==> config.mk <==
export PLATFORM = ihp-sg13g2
export DESIGN_NAME = tc_serial_in_port_flat
export DESIGN_NICKNAME = d
export VERILOG_FILES = /design/src/rtl/tc_io_pkg.sv /design/src/rtl/tc_serial_in_port_if.sv /design/src/rtl/tc_sync_fifo.sv /design/src/rtl/tc_serial_in_port.sv /design/src/flat_wrapper.sv
export SDC_FILE = /design/constraint.sdc
export NUM_CORES = 1
export LEC_CHECK = 0
export ABC_AREA = 1
export BUFFER_PORTS_ARGS = -buffer_cell sg13g2_buf_4
export CORE_AREA = 18 18 378 273
export DETAILED_ROUTE_END_ITERATION = 8
export DIE_AREA = 0 0 396 291
export HOLD_SLACK_MARGIN = 0.02
export PLACE_DENSITY = 0.41
export SETUP_SLACK_MARGIN = 0.02
export SLEW_MARGIN = 20
export SYNTH_ARGS = -nofsm -noshare
export SYNTH_HDL_FRONTEND = slang
export SYNTH_SLANG_ARGS = --single-unit
==> constraint.sdc <==
create_clock -name Ph0 -period 4.2 [get_ports Ph0]
set_input_delay 0.21 -clock Ph0 [delete_from_list [all_inputs] [get_ports Ph0]]
set_output_delay 0.21 -clock Ph0 [all_outputs]
set_load 0.01 [all_outputs]
==> src/rtl/tc_io_pkg.sv <==
// Shared types and constants for the TinyComp I/O ports.
package tc_io_pkg;

  localparam int unsigned BYTES_PER_WORD = 4;
  localparam int unsigned WORD_W         = 32;

  typedef enum logic [1:0] {
    StIdle,
    StStart,
    StData,
    StStop
  } rx_state_e;

endpackage

==> src/rtl/tc_serial_in_port_if.sv <==
// Core-facing signals of the serial input port: serial line, pop/clear requests, word and status.
interface tc_serial_in_port_if;
  import tc_io_pkg::*;

  logic              RxD;
  logic              InStrobe;
  logic              ErrClear;
  logic [WORD_W-1:0] InData;
  logic              InRdy;
  logic              OverrunErr;
  logic              FrameErr;

  modport master (
    output RxD, InStrobe, ErrClear,
    input  InData, InRdy, OverrunErr, FrameErr
  );

  modport slave (
    input  RxD, InStrobe, ErrClear,
    output InData, InRdy, OverrunErr, FrameErr
  );

endinterface

==> src/rtl/tc_sync_fifo.sv <==
// Single-clock FIFO; pointers carry one extra wrap bit to tell full from empty.
module tc_sync_fifo #(
  parameter int unsigned Width    = 32,
  parameter int unsigned AddrBits = 3
) (
  input  logic             clk,
  input  logic             rst_n,
  input  logic             push,
  input  logic             pop,
  input  logic [Width-1:0] wdata,
  output logic [Width-1:0] head,
  output logic             empty,
  output logic             full
);

  localparam int unsigned     Depth  = 1 << AddrBits;
  localparam logic [AddrBits:0] PtrOne = 1;

  logic [Width-1:0]  mem [Depth];
  logic [AddrBits:0] wptr_q, rptr_q;
  logic              do_push, do_pop;

  assign empty = (wptr_q == rptr_q);
  assign full  = (wptr_q[AddrBits] != rptr_q[AddrBits]) &&
                 (wptr_q[AddrBits-1:0] == rptr_q[AddrBits-1:0]);

  // A pop frees the slot the same cycle, so push-while-full succeeds only alongside a pop.
  assign do_pop  = pop & ~empty;
  assign do_push = push & (~full | do_pop);

  assign head = mem[rptr_q[AddrBits-1:0]];

  always_ff @(posedge clk) begin
    if (do_push) begin
      mem[wptr_q[AddrBits-1:0]] <= wdata;
    end
  end

  always_ff @(posedge clk or negedge rst_n) begin
    if (!rst_n) begin
      wptr_q <= '0;
      rptr_q <= '0;
    end else begin
      if (do_push) wptr_q <= wptr_q + PtrOne;
      if (do_pop)  rptr_q <= rptr_q + PtrOne;
    end
  end

endmodule

==> src/rtl/tc_serial_in_port.sv <==
// 8N1 serial receiver packing four bytes little-endian into 32-bit words, buffered for the core.
module tc_serial_in_port
  import tc_io_pkg::*;
#(
  parameter int unsigned BIT_CYCLES = 434,
  parameter int unsigned FIFO_AW    = 3
) (
  input logic                Ph0,
  input logic                ResetN,
  tc_serial_in_port_if.slave bus
);

  localparam int unsigned CntW      = $clog2(BIT_CYCLES);
  localparam int unsigned ByteCntW  = $clog2(BYTES_PER_WORD);
  localparam logic [CntW-1:0] HalfLoad = CntW'(BIT_CYCLES / 2 - 1);
  localparam logic [CntW-1:0] FullLoad = CntW'(BIT_CYCLES - 1);
  localparam logic [CntW-1:0] CntOne   = 1;
  localparam logic [ByteCntW-1:0] LastByte = ByteCntW'(BYTES_PER_WORD - 1);
  localparam logic [ByteCntW-1:0] ByteOne  = 1;

  // Reset asserts immediately but releases synchronously to Ph0.
  logic [1:0] rst_sync_q;
  logic       rst_n;

  always_ff @(posedge Ph0 or negedge ResetN) begin
    if (!ResetN) rst_sync_q <= 2'b00;
    else         rst_sync_q <= {rst_sync_q[0], 1'b1};
  end
  assign rst_n = rst_sync_q[1];

  logic [1:0] sync_q;
  logic       rx_prev_q;
  logic       rx_s;
  logic       fall;

  always_ff @(posedge Ph0 or negedge rst_n) begin
    if (!rst_n) begin
      sync_q    <= 2'b11;
      rx_prev_q <= 1'b1;
    end else begin
      sync_q    <= {sync_q[0], bus.RxD};
      rx_prev_q <= sync_q[1];
    end
  end
  assign rx_s = sync_q[1];
  assign fall = rx_prev_q & ~rx_s;

  rx_state_e       state_q, state_d;
  logic [CntW-1:0] cnt_q, cnt_d;
  logic [2:0]      bit_idx_q, bit_idx_d;
  logic [7:0]      shreg_q, shreg_d;
  logic            byte_valid;
  logic            frame_set;

  always_ff @(posedge Ph0 or negedge rst_n) begin
    if (!rst_n) begin
      state_q   <= StIdle;
      cnt_q     <= '0;
      bit_idx_q <= '0;
      shreg_q   <= '0;
    end else begin
      state_q   <= state_d;
      cnt_q     <= cnt_d;
      bit_idx_q <= bit_idx_d;
      shreg_q   <= shreg_d;
    end
  end

  always_comb begin
    state_d    = state_q;
    cnt_d      = cnt_q;
    bit_idx_d  = bit_idx_q;
    shreg_d    = shreg_q;
    byte_valid = 1'b0;
    frame_set  = 1'b0;
    unique case (state_q)
      StIdle: begin
        if (fall) begin
          state_d = StStart;
          cnt_d   = HalfLoad;
        end
      end
      StStart: begin
        if (cnt_q != '0) begin
          cnt_d = cnt_q - CntOne;
        end else if (rx_s) begin
          state_d = StIdle;
        end else begin
          state_d   = StData;
          cnt_d     = FullLoad;
          bit_idx_d = '0;
        end
      end
      StData: begin
        if (cnt_q != '0) begin
          cnt_d = cnt_q - CntOne;
        end else begin
          shreg_d   = {rx_s, shreg_q[7:1]};
          cnt_d     = FullLoad;
          bit_idx_d = bit_idx_q + 3'd1;
          if (bit_idx_q == 3'd7) state_d = StStop;
        end
      end
      StStop: begin
        if (cnt_q != '0) begin
          cnt_d = cnt_q - CntOne;
        end else begin
          byte_valid = rx_s;
          frame_set  = ~rx_s;
          state_d    = StIdle;
        end
      end
      default: state_d = StIdle;
    endcase
  end

  // Packer: word_q is complete the cycle push_q is high, well before the next byte can land.
  logic [ByteCntW-1:0] byte_cnt_q;
  logic [WORD_W-1:0]   word_q;
  logic                push_q;

  always_ff @(posedge Ph0 or negedge rst_n) begin
    if (!rst_n) begin
      byte_cnt_q <= '0;
      word_q     <= '0;
      push_q     <= 1'b0;
    end else begin
      push_q <= byte_valid && (byte_cnt_q == LastByte);
      if (byte_valid) begin
        word_q[{byte_cnt_q, 3'b000} +: 8] <= shreg_q;
        byte_cnt_q                       <= byte_cnt_q + ByteOne;
      end
    end
  end

  logic [WORD_W-1:0] head;
  logic              empty, full;
  logic              pop;

  assign pop = bus.InStrobe & ~empty;

  tc_sync_fifo #(
    .Width    (WORD_W),
    .AddrBits (FIFO_AW)
  ) u_fifo (
    .clk   (Ph0),
    .rst_n (rst_n),
    .push  (push_q),
    .pop   (pop),
    .wdata (word_q),
    .head  (head),
    .empty (empty),
    .full  (full)
  );

  logic overrun_set;
  logic overrun_q, frame_q;

  assign overrun_set = push_q & full & ~pop;

  // A new error event beats a simultaneous clear.
  always_ff @(posedge Ph0 or negedge rst_n) begin
    if (!rst_n) begin
      overrun_q <= 1'b0;
      frame_q   <= 1'b0;
    end else begin
      overrun_q <= overrun_set | (overrun_q & ~bus.ErrClear);
      frame_q   <= frame_set | (frame_q & ~bus.ErrClear);
    end
  end

  assign bus.InRdy      = ~empty;
  assign bus.InData     = empty ? '0 : head;
  assign bus.OverrunErr = overrun_q;
  assign bus.FrameErr   = frame_q;

endmodule

==> src/flat_wrapper.sv <==
// flat-port wrapper written by rule: the top's interface ports become plain ports
module tc_serial_in_port_flat import tc_io_pkg::*;
#(
  parameter int unsigned BIT_CYCLES = 434,
  parameter int unsigned FIFO_AW    = 3
)
  (Ph0, ResetN, bus_RxD, bus_InStrobe, bus_ErrClear, bus_InData, bus_InRdy, bus_OverrunErr, bus_FrameErr);
  tc_serial_in_port_if bus_i ();
  input logic Ph0;
  input logic ResetN;
  input wire logic [$bits(bus_i.RxD)-1:0] bus_RxD;
  input wire logic [$bits(bus_i.InStrobe)-1:0] bus_InStrobe;
  input wire logic [$bits(bus_i.ErrClear)-1:0] bus_ErrClear;
  output wire logic [$bits(bus_i.InData)-1:0] bus_InData;
  output wire logic [$bits(bus_i.InRdy)-1:0] bus_InRdy;
  output wire logic [$bits(bus_i.OverrunErr)-1:0] bus_OverrunErr;
  output wire logic [$bits(bus_i.FrameErr)-1:0] bus_FrameErr;
  assign bus_i.RxD = bus_RxD;
  assign bus_i.InStrobe = bus_InStrobe;
  assign bus_i.ErrClear = bus_ErrClear;
  assign bus_InData = bus_i.InData;
  assign bus_InRdy = bus_i.InRdy;
  assign bus_OverrunErr = bus_i.OverrunErr;
  assign bus_FrameErr = bus_i.FrameErr;
  tc_serial_in_port #(.BIT_CYCLES(BIT_CYCLES), .FIFO_AW(FIFO_AW)) u_core (.Ph0(Ph0), .ResetN(ResetN), .bus(bus_i));
endmodule
==> summary.md, run 1 <==
| Metric | Value |
|---|---|
| Status | `finished clean` |
| Multi-input logic area | `0.00943 mm²` |
| Peak fanout along the critical path | `8` |
| Slowest stage delay, CP | `0.33 ns` |
| Most used cell, CP | `buf_1` |
| Routed vias | `11.1k` |
| Mux contribution to synthesized area | `0.0357` |
| CP startpoint | `u_core.u_fifo.wptr_q[0]` |
| R2r worst-path depth | `9` |
| FILL cells | `5861` |
| Max-slew headroom | `0.857` |
| GR Util Metal4 | `0` |
| H-tree depth | `3` |
| Tapcells | `0` |
| Maximum buffer depth of the clock tree | `3` |
| Final WL | `58.0 mm` |
| Vias/cell | `5.83` |
| Synthesis-stage register bit count | `328` |
| Netlist cell types | `28` |
| Slowest stage cell, crit path | `buf_1` |
| Starting Density | `0.296` |
| Worst r2r dst | `u_core.word_q[20]` |
| FMAX | `394 MHz` |
| Hold Buf Count CTS | `1` |
| Synth Cell Area | `0.0269 mm²` |
| GR Layer Usage Metal2 | `0.143` |
| GP Congestion | `0.448` |
| Fraction of layout cells with a size suffix above 1 | `0.0545` |
| Leakage power total | `3830 nW` |
| Ant diodes | `0` |
| Max-fanout violation count | `0` |
| Cells after Synth | `1518` |
| RR Startpoint | `u_core.cnt_q[0]` |
| Worst-Skew Late Latency | `0.28 ns` |
| Core ar. | `0.0911 mm²` |
| Worst EP required | `3.99 ns` |
| Synth top area cells | `dfrbpq_1 60%, nand2_1 9.7%, o21ai_1 9.5%, mux2_1 3.6%, a221oi_1 2.9%` |
| Leading area contributor after synthesis | `dfrbpq_1` |
| Root Driver | `buf_16` |
| Chip Width | `396 µm` |
| Clock slew at the register clock pins of the worst setup and hold paths | `0.03 ns` |
| 1st-pass router iterations | `4` |
| Antenna-violating nets left | `0` |
| Final setup fails | `0` |
| Area Growth Syn to Fin | `19.1%` |
| CP endpoint kind | `output port` |
| Grt total ovfl | `0` |
| Slew Viols, Final | `0` |
| Tcrit/Tclk final | `0.604` |
| Die Footprint | `0.115 mm²` |
| Worst Setup Start Kind | `register` |
| Vias in the first global route | `11.9k` |
| XOR/XNOR Fraction of Synth Area | `0.0102` |
| Die Height | `291 µm` |
| Worst setup path endpoint | `bus_InData[9]` |
| Post-cts resize count | `0` |
| Grt peak-use layer | `Metal2` |
| Initial drt markers | `395` |
| Reg2Reg Setup Slack | `2.11 ns` |
| # IOs | `40` |
| Num rows | `67` |
| Worst Setup Path Type | `reg -> out` |
| Post-synthesis compound-gate area fraction | `0.160` |
| Gr usage total | `0.0652` |
| Wire length per cell | `30.4 µm` |
| First-pass GRT wire length | `87.0 mm` |
| Largest family of logic cells by synthesized area | `compound AO/OA/AOI/OAI gates` |
| TNS Setup | `0 ns` |
| Power Density | `274 mW/mm²` |
| Simple-Gate Fraction of Synth Area | `0.145` |
| Syn_area_per_cell | `17.7 µm²` |
| Largest net degree at the start of global routing | `9` |
| Top-count cell post-synth | `nand2_1` |
| Hold_ws | `0.106 ns` |
| Port bufs | `39` |
| CTS tree | `built` |
| Clk_skew | `0.00538 ns` |
| Ys Warns | `1` |
| Crit path arrival time | `2.32 ns` |
| Seq. cell area | `0.0161 mm²` |
| Peak supply drop | `0.00447 V` |
| Area share of the largest cell type after synthesis | `0.597` |
| Ys flop type | `dfrbpq_1` |
| Post-synth top cells | `358 x nand2_1, 328 x dfrbpq_1, 281 x o21ai_1` |
| Cells along the critical path | `xor2_1 > nor3_1 > buf_1 > nand2_1 > inv_1 > buf_1 > buf_1 > nor3_1 > buf_4` |
| DR DRC count | `0` |
| Worst-margin pin slew | `0.359 ns` |
| NumNets Final | `1907` |
| CTS Sinks | `328` |
| Hold Path Class | `in -> async` |
| Post-DP HPWL | `43.3 mm` |
| Endpoints failing hold | `0` |
| Maxcap violations | `0` |
| Final min period | `2.53 ns` |
| Total CTS buffers | `50` |
| Unrepaired setup endpoints after global routing | `no` |
| Metal3 Use GR | `0.120` |
| Antenna violations before repair | `0` |
| Post-synthesis sequential area ratio | `0.597` |
| Post-CTS setup buffer count | `0` |
==> worst max-delay path, delay by kind of cell (launching register included) <==
family	cells	cell delay, ns
buffers and inverters	5	1.27
DFF	1	0.22
xor gates and xnor gates	1	0.12
and+or+nand+nor	3	0.43
==> cell type report <==
cell class | instances | share of cell area
inverter | 78 | 0.0133
clock buffer | 57 | 0.0806
timing repair buffer | 192 | 0.0526
multi-input combinational | 995 | 0.294
tie | 257 | 0.0582
sequential | 328 | 0.501
==> metrics by stage <==
stage | area (µm²) | setup slack (ns) | total power [mW] | cells | util
3_5_place_dp | 29500 | 1.90 | 5.90 | 1849 | 0.324
3_3_place_gp | 29500 | 1.88 | 5.90 | 1849 | 0.324
4_1_cts | 32100 | 1.55 | 8.88 | 1907 | 0.352
6_report | 32100 | 1.67 | 8.77 | 1907 | 0.352
2_1_floorplan | 28800 | 2.63 | 5.20 | 1774 | -
5_1_grt | 32100 | 1.38 | 9.11 | 1907 | 0.352
==> cell usage in the layout (no fill, tap or decap), types with 34 or more instances in the layout <==
cell type	n
buf_4	39
a21o_1	42
a221oi_1	53
buf_16	57
nand2_1	358
buf_1	152
tiehi	257
inv_1	77
o21ai_1	281
mux2_1	53
a21oi_1	34
nand3_1	47
dfrbpq_1	328
==> report_power, final <==
part | switching, mW | internal (mW) | total, mW
Combinational | 0.895 | 0.564 | 1.46
Sequential | 0.0355 | 4.31 | 4.35
Clock | 0.987 | 1.97 | 2.96
==> sequential cells by signal (all words and copies together), names as in the netlist <==
signal / cells
u_core.bus.FrameErr: 1
u_core.rst_sync_q: 2
u_core.bus.OverrunErr: 1
u_core.rx_prev_q: 1
u_core.word_q: 32
u_core.u_fifo.rptr_q: 4
u_core.u_fifo.wptr_q: 4
u_core.shreg_q: 8
u_core.state_q: 2
u_core.u_fifo.mem: 256
u_core.push_q: 1
u_core.sync_q: 2
u_core.bit_idx_q: 3
u_core.byte_cnt_q: 2
u_core.cnt_q: 9
==> kinds of logic after synthesis <==
group,after synthesis
AOI/OAI and AO/OA,423
xor gates and xnor gates,19
buffers and inverters,194
DFF,328
muxes,53
other,1
and+or+nand+nor,500
==> how the worst min path moves through the flow <==
| stage | startpoint | end | slack, ns | cells past startpoint |
|---|---|---|---|---|
| after floorplan | u_core.rst_sync_q[0] | u_core.rst_sync_q[1] | 0.18 | 0 |
| after global placement | u_core.rst_sync_q[0] | u_core.rst_sync_q[1] | 0.19 | 0 |
| after detailed placement | u_core.rst_sync_q[0] | u_core.rst_sync_q[1] | 0.18 | 0 |
| after CTS | ResetN | u_core.rst_sync_q[1] | 0.05 | 1 |
| after global routing | ResetN | u_core.rst_sync_q[1] | 0.04 | 1 |
| final | ResetN | u_core.rst_sync_q[1] | 0.11 | 1 |
==> layer usage <==
layer   up-vias  wire length (µm)
Metal3       50             28900
Metal2     5109             28800
Metal1     5960                 -
Metal5        -                 0
Metal4        2               257
Note: power is estimated with default switching activity, not from simulation.
==> run 2: changes to the inputs <==
--- a/config.mk
+++ b/config.mk
@@ -11,7 +11,7 @@
 export DETAILED_ROUTE_END_ITERATION = 8
 export DIE_AREA = 0 0 396 291
 export HOLD_SLACK_MARGIN = 0.02
-export PLACE_DENSITY = 0.41
+export PLACE_DENSITY = 0.43
 export SETUP_SLACK_MARGIN = 0.02
 export SLEW_MARGIN = 20
 export SYNTH_ARGS = -nofsm -noshare
==> constraint.sdc (replaced) <==
create_clock -name Ph0 -period 2.2 [get_ports Ph0]
set_input_delay 0.11 -clock Ph0 [delete_from_list [all_inputs] [get_ports Ph0]]
set_output_delay 0.11 -clock Ph0 [all_outputs]
set_load 0.01 [all_outputs]
==> run 2 against run 1 <==
  * Clock power grew 92%
  * First-iteration DRC count increased by 12%
  * Global-route usage about the same
  * Via count up 0.85%
  * Wire length up 0.21%
  * Core utilization increased by 0.42 points
  * Count of clock-buffer cells in the layout stayed put
  * Die area is the same
  * Power grew 92%
  * Non-clock buffer count increased by 23
  * Sequential cell count did not move
  * Register-to-register slack worse by 1.7 ns
  * Critical endpoint is now bus_InData[15]
  * Largest cell class unchanged
==> summary.md, run 2 (same netlist as run 1, synthesis figures left out) <==
| Metric | Value |
|---|---|
| Final setup fails | `0` |
| Gr usage total | `0.0656` |
| Vias/cell | `5.81` |
| GP Congestion | `0.444` |
| Slowest stage cell, crit path | `dfrbpq_1` |
| Leakage power total | `3830 nW` |
| Unrepaired setup endpoints after global routing | `yes` |
| Tcrit/Tclk final | `0.916` |
| Peak supply drop | `0.00893 V` |
| R2r worst-path depth | `9` |
| H-tree depth | `3` |
| Chip Width | `396 µm` |
| Final min period | `2.02 ns` |
| Worst EP required | `2.09 ns` |
| Logic pwr share | `0.167` |
| Maximum buffer depth of the clock tree | `3` |
| Worst Path Buf+Inv | `5` |
| Largest net degree at the start of global routing | `9` |
| Tapcells | `0` |
| Initial drt markers | `444` |
| Clock slew at the register clock pins of the worst setup and hold paths | `0.02 ns` |
| CTS tree | `built` |
| Total CTS buffers | `50` |
| Num rows | `67` |
| Endpoints failing hold | `0` |
| Routed vias | `11.2k` |
| Commonest non-fill, non-tap cell in the layout | `nand2_1` |
| Vias in the first global route | `12.0k` |
| Antenna violations before repair | `0` |
| 1st-pass router iterations | `4` |
| Commonest cells after routing, fill and taps aside | `358 x nand2_1, 328 x dfrbpq_1, 281 x o21ai_1` |
| Internal power | `13.1 mW` |
| Cells along the critical path | `nand2_1 > inv_1 > buf_2 > buf_1 > buf_1 > a21o_1 > a221oi_1 > nor3_1 > buf_4` |
| TNS Setup | `0 ns` |
| Worst r2r dst | `u_core.u_fifo.mem[2][5]` |
| Ant diodes | `0` |
| Die Footprint | `0.115 mm²` |
| Most used cell, CP | `buf_1` |
| Hold path endpoint | `u_core.rst_sync_q[1]` |
| Reg2Reg Setup Slack | `0.38 ns` |
| Hold path startpoint | `u_core.rst_sync_q[0]` |
| Max FFs per register | `256` |
| Hold Path Class | `reg -> reg` |
| # IOs | `40` |
| Crit path arrival time | `1.91 ns` |
| Status | `finished clean` |
| Peak fanout along the critical path | `8` |
| Power Density | `518 mW/mm²` |
| Cell family with most CP delay | `buffers and inverters` |
| Hold depth | `0` |
| Antenna-violating nets left | `0` |
| RR Startpoint | `u_core.u_fifo.rptr_q[0]` |
| Worst Setup Path Type | `reg -> out` |
| Area Growth Syn to Fin | `20.5%` |
| Fraction of layout cells with a size suffix above 1 | `0.0756` |
| Slew Viols, Final | `0` |
| FMAX | `496 MHz` |
| First-pass GRT wire length | `87.3 mm` |
| Flop pwr share | `0.495` |
| Sw power | `3.67 mW` |
| CTS Sinks | `328` |
| Wire length per cell | `30.1 µm` |
| Max-fanout violation count | `0` |
| Slowest stage delay, CP | `0.28 ns` |
| Worst-margin pin slew | `0.538 ns` |
| Maxcap violations | `0` |
| Net Sw Frac | `0.219` |
| Die Height | `291 µm` |
| Post-DP HPWL | `43.2 mm` |
| Root Driver | `buf_16` |
| Max-slew headroom | `0.785` |
| NumNets Final | `1930` |
| DR DRC count | `0` |
| Grt total ovfl | `0` |
| Worst Setup Start Kind | `register` |
| Final WL | `58.1 mm` |
| Clk_skew | `0.00616 ns` |
| Starting Density | `0.296` |
| Worst-Skew Late Latency | `0.28 ns` |
| Hold_ws | `0.191 ns` |
| Port bufs | `39` |
| Clk pwr share | `0.338` |
| CP endpoint kind | `output port` |
| Core ar. | `0.0911 mm²` |
==> run 2: changes by cell type in the layout (fill, tap and decap cells not counted) <==
cell / previous run / this run
buf_2: 0 / 32
buf_1: 152 / 132
buf_8: 0 / 7
dlygate4sd3_1: 1 / 4
buf_4: 39 / 40
inv_1: 77 / 76
inv_2: 1 / 2
nor3_1: 27 / 26
nor3_2: 2 / 3
==> run 2: timing repair <==
item	in CTS	in global routing
setup buffers	0	0
resized for setup	5	7
endpoints found under the setup margin	13	23
hold endpoints to repair	5	0
hold buffers	4	0
pin swaps	0	0
==> run 2: final cells by class <==
class                           instances  area, µm²
Multi-Input combinational cell        995       9440
Tie cell                              257       1870
Inverter                               78        428
Sequential cell                       328      16100
Clock buffer                           57       2590
Timing Repair Buffer                  215       2060
Fill cell                            5772      58600
==> run 2: how the worst max path moves through the flow <==
stage,start,slack [ns],cells after the start,end
final,u_core.u_fifo.rptr_q[0],0.18,9,bus_InData[15]
after global routing,u_core.u_fifo.rptr_q[0],0.006,9,bus_InData[15]
after detailed placement,u_core.u_fifo.rptr_q[1],0.21,8,bus_InData[0]
after floorplan,u_core.rst_sync_q[1],0.63,0,u_core.bit_idx_q[0]
after CTS,u_core.u_fifo.rptr_q[0],0.04,8,bus_InData[10]
after global placement,u_core.u_fifo.rptr_q[1],0.21,8,bus_InData[0]
==> run 2: power by group through the flow <==
stage	Combinational [mW]	Clock, mW	Sequential, mW
final	2.81	5.67	8.31
after global routing	3.13	5.99	8.32
after CTS	2.87	5.76	8.31
after detailed placement	2.84	0	8.38
after global placement	2.85	0	8.38
after floorplan	1.57	0	8.36
==> run 2: routing by layer <==
metal	track usage	vias up	wire [µm]
Metal3	0.124	80	29700
Metal5	0	-	0
Metal4	0	0	553
Metal1	-	5990	-
Metal2	0.140	5146	27800
==> run 2: stage by stage <==
stage / total power, mW / setup slack, ns / util / cells / cell area (µm²)
CTS: 16.9 / 0.0351 / 0.356 / 1930 / 32400
global placement: 11.2 / 0.211 / 0.327 / 1869 / 29800
detailed placement: 11.2 / 0.208 / 0.327 / 1869 / 29800
finish: 16.8 / 0.185 / 0.356 / 1930 / 32400
global route: 17.4 / 0.00647 / 0.356 / 1930 / 32400
floorplan: 9.93 / 0.631 / - / 1774 / 28800
==> run 3: changes to the inputs <==
--- a/config.mk
+++ b/config.mk
@@ -5,13 +5,14 @@
 export SDC_FILE = /design/constraint.sdc
 export NUM_CORES = 1
 export LEC_CHECK = 0
-export ABC_AREA = 1
 export BUFFER_PORTS_ARGS = -buffer_cell sg13g2_buf_4
-export CORE_AREA = 18 18 378 273
+export CELL_PAD_IN_SITES_DETAIL_PLACEMENT = 2
+export CELL_PAD_IN_SITES_GLOBAL_PLACEMENT = 2
+export CORE_AREA = 18 18 378 274
 export DETAILED_ROUTE_END_ITERATION = 8
-export DIE_AREA = 0 0 396 291
+export DIE_AREA = 0 0 396 292
 export HOLD_SLACK_MARGIN = 0.02
-export PLACE_DENSITY = 0.43
+export PLACE_DENSITY = 0.53
 export SETUP_SLACK_MARGIN = 0.02
 export SLEW_MARGIN = 20
 export SYNTH_ARGS = -nofsm -noshare
==> run 3 against run 2 <==
  * Clock power hardly changed
  * Final cell count is 27% lower
  * Via count is 25% lower
  * Critical path type unchanged
  * Largest cell class unchanged
  * Highest routed layer unchanged
==> summary.md, run 3 <==
| Metric | Value |
|---|---|
| Worst Setup Path Type | `reg -> out` |
| Final WL | `51.5 mm` |
| Worst Setup Start Kind | `register` |
| H-tree depth | `3` |
| Initial drt markers | `241` |
| GR Util Metal4 | `0` |
| Root Driver | `buf_16` |
| Largest net degree at the start of global routing | `9` |
| Net Sw Frac | `0.175` |
| Netlist cell types | `36` |
| Maxcap violations | `0` |
| Final min period | `1.93 ns` |
| Synth top area cells | `dfrbpq_1 59%, mux2_1 20%, mux4_1 9.0%, buf_1 1.5%, a21oi_1 1.5%` |
| # IOs | `40` |
| Final setup fails | `0` |
| Post-CTS setup buffer count | `0` |
| Routed vias | `8428` |
| Tcrit/Tclk final | `0.875` |
| Inst Count DP | `1353` |
| Hold Path Class | `in -> reg` |
| Max-fanout violation count | `0` |
| Top-count cell post-synth | `dfrbpq_1` |
| Vias/cell | `5.97` |
| Die Height | `292 µm` |
| Crit path arrival time | `1.82 ns` |
| Post-route insts no fill | `1412` |
| Grt total ovfl | `0` |
| Synthesis-stage register bit count | `328` |
| Commonest cells after routing, fill and taps aside | `328 x dfrbpq_1, 296 x mux2_1, 257 x tiehi` |
| Chip Width | `396 µm` |
| Internal power | `13.5 mW` |
| Sw power | `2.85 mW` |
| Metal2 WL | `25.1 mm` |
| Port bufs | `39` |
| Endpoints failing hold | `0` |
| Cells after Synth | `1023` |
| Wire length on Metal3 | `26.3 mm` |
| Vias in the first global route | `9947` |
| Peak supply drop | `0.00932 V` |
| Fraction of layout cells with a size suffix above 1 | `0.101` |
| Antenna violations before repair | `0` |
| Num rows | `67` |
| First-pass GRT wire length | `77.9 mm` |
| Grt peak-use layer | `Metal2` |
| GR Layer Usage Metal2 | `0.126` |
| DR WL Metal4 | `55 µm` |
| Wire length per cell | `36.5 µm` |
| Worst-margin pin slew | `0.565 ns` |
| Ant diodes | `0` |
| CP endpoint kind | `output port` |
| Slew Viols, Final | `0` |
| Ys flop type | `dfrbpq_1` |
| NumNets Final | `1412` |
| Total CTS buffers | `50` |
| Max-slew headroom | `0.775` |
| Worst-Skew Late Latency | `0.28 ns` |
| Metal3 Use GR | `0.109` |
| Status | `finished clean` |
| Die Footprint | `0.116 mm²` |
| Clk_skew | `0.00700 ns` |
| Commonest non-fill, non-tap cell in the layout | `dfrbpq_1` |
| Core ar. | `0.0911 mm²` |
| Flop pwr share | `0.510` |
| Leakage power total | `3850 nW` |
| Ys Warns | `1` |
| Syn_area_per_cell | `26.4 µm²` |
| Post-synthesis sequential area ratio | `0.595` |
| Starting Density | `0.297` |
| Clock slew at the register clock pins of the worst setup and hold paths | `0.02 ns` |
| Gr usage total | `0.0585` |
| Tapcells | `0` |
| Power Density | `505 mW/mm²` |
| TNS Setup | `0 ns` |
| Synth Cell Area | `0.0270 mm²` |
| CTS tree | `built` |
| Area share of the largest cell type after synthesis | `0.595` |
| FMAX | `519 MHz` |
| Post-DP HPWL | `37.4 mm` |
| Unrepaired setup endpoints after global routing | `no` |
| Peak fanout along the critical path | `8` |
| Logic pwr share | `0.142` |
| Area Growth Syn to Fin | `19.4%` |
| 1st-pass router iterations | `4` |
| Antenna-violating nets left | `0` |
| Worst EP required | `2.09 ns` |
| Clk pwr share | `0.348` |
| CTS Sinks | `328` |
| Max FFs per register | `256` |
| Maximum buffer depth of the clock tree | `3` |
| DR DRC count | `0` |
| Leading area contributor after synthesis | `dfrbpq_1` |
| Power Total | `16.3 mW` |
| GP Congestion | `0.452` |
| Post-synth top cells | `328 x dfrbpq_1, 296 x mux2_1, 64 x mux4_1` |
run 3: changes by cell type after synthesis, sizes merged, moves of 16 or more:
cell    previous run  this run
nand2            359        53
o21ai            281        13
mux2              53       296
inv               78        12
mux4               0        64
a221oi            53         1
nand3             47         6
a21o              42         2
nand2b             2        37
nor3              29         8
nor2b             22         6
run 3: metrics by stage:
stage | setup WS [ns] | util | instance area [µm²] | hold WS [ns]
after floorplan | 0.631 | - | 28900 | 0.161
after global placement | 0.394 | 0.326 | 29600 | 0.186
after detailed placement | 0.304 | 0.326 | 29600 | 0.189
after CTS | 0.0800 | 0.354 | 32300 | 0.0461
after global routing | 0.0388 | 0.354 | 32300 | 0.0559
final | 0.274 | 0.354 | 32300 | 0.0758
run 3: critical path, cell delays in order (launching register included):
cell and delay, ns:
dfrbpq_1 0.36, xnor2_1 0.16, and4_1 0.42, buf_4 0.25, buf_4 0.15, a21oi_1 0.08, buf_4 0.11
run 3: power groups by stage:
| stage | Combinational (mW) | Clock (mW) | Sequential (mW) |
|---|---|---|---|
| global placement | 2.35 | 0 | 8.38 |
| CTS | 2.36 | 5.79 | 8.32 |
| global route | 2.47 | 6.00 | 8.33 |
| floorplan | 1.97 | 0 | 8.33 |
| detailed placement | 2.36 | 0 | 8.39 |
| finish | 2.31 | 5.68 | 8.32 |
run 3: repair_timing:
| item | in CTS | in global routing |
|---|---|---|
| setup endpoints to repair | 0 | 8 |
| gates resized for setup | 0 | 5 |
| hold endpoints to repair | 3 | 0 |
| hold buffers | 2 | 0 |
run 3: layer usage:
| layer | part of all wire | vias to the layer above |
|---|---|---|
| Metal1 | - | 4517 |
| Metal2 | 0.49 | 3895 |
| Metal3 | 0.51 | 16 |
| Metal4 | 0.0011 | 0 |
| Metal5 | 0 | - |
run 3: final cells by class:
type / instances / area (µm²)
Multi-Input combinational cell: 581 / 9900
Tie cell: 257 / 1870
Clock buffer: 57 / 2590
Inverter: 12 / 65.3
Fill cell: 5748 / 58800
Timing Repair Buffer: 177 / 1790
Sequential cell: 328 / 16100
run 3: worst paths after layout:
kind / start / endpoint / slack (ns) / cells past startpoint
setup / recovery: u_core.u_fifo.rptr_q[1] / bus_InData[10] / 0.27 / 6
hold / removal: bus_InStrobe / u_core.u_fifo.rptr_q[0] / 0.08 / 3
setup reg to reg: u_core.cnt_q[1] / u_core.cnt_q[3] / 0.34 / 8
hold reg to reg: u_core.rst_sync_q[0] / u_core.rst_sync_q[1] / 0.19 / 0
max in group asynchronous: u_core.rst_sync_q[1] / u_core.word_q[5] / 1.19 / 2
min in group asynchronous: ResetN / u_core.rst_sync_q[0] / 0.39 / 2
run 3: cells by family (layout without fill, tap and decap cells):
kind of cell	count (synthesis)	count (layout)	share of synthesized area
compound gates	66	66	0.0232
xor+xnor	13	13	0.00698
buf+inv	113	246	0.0389
flops	328	328	0.595
mux	360	360	0.289
other cells	1	257	0.000269
simple gates	142	142	0.0472
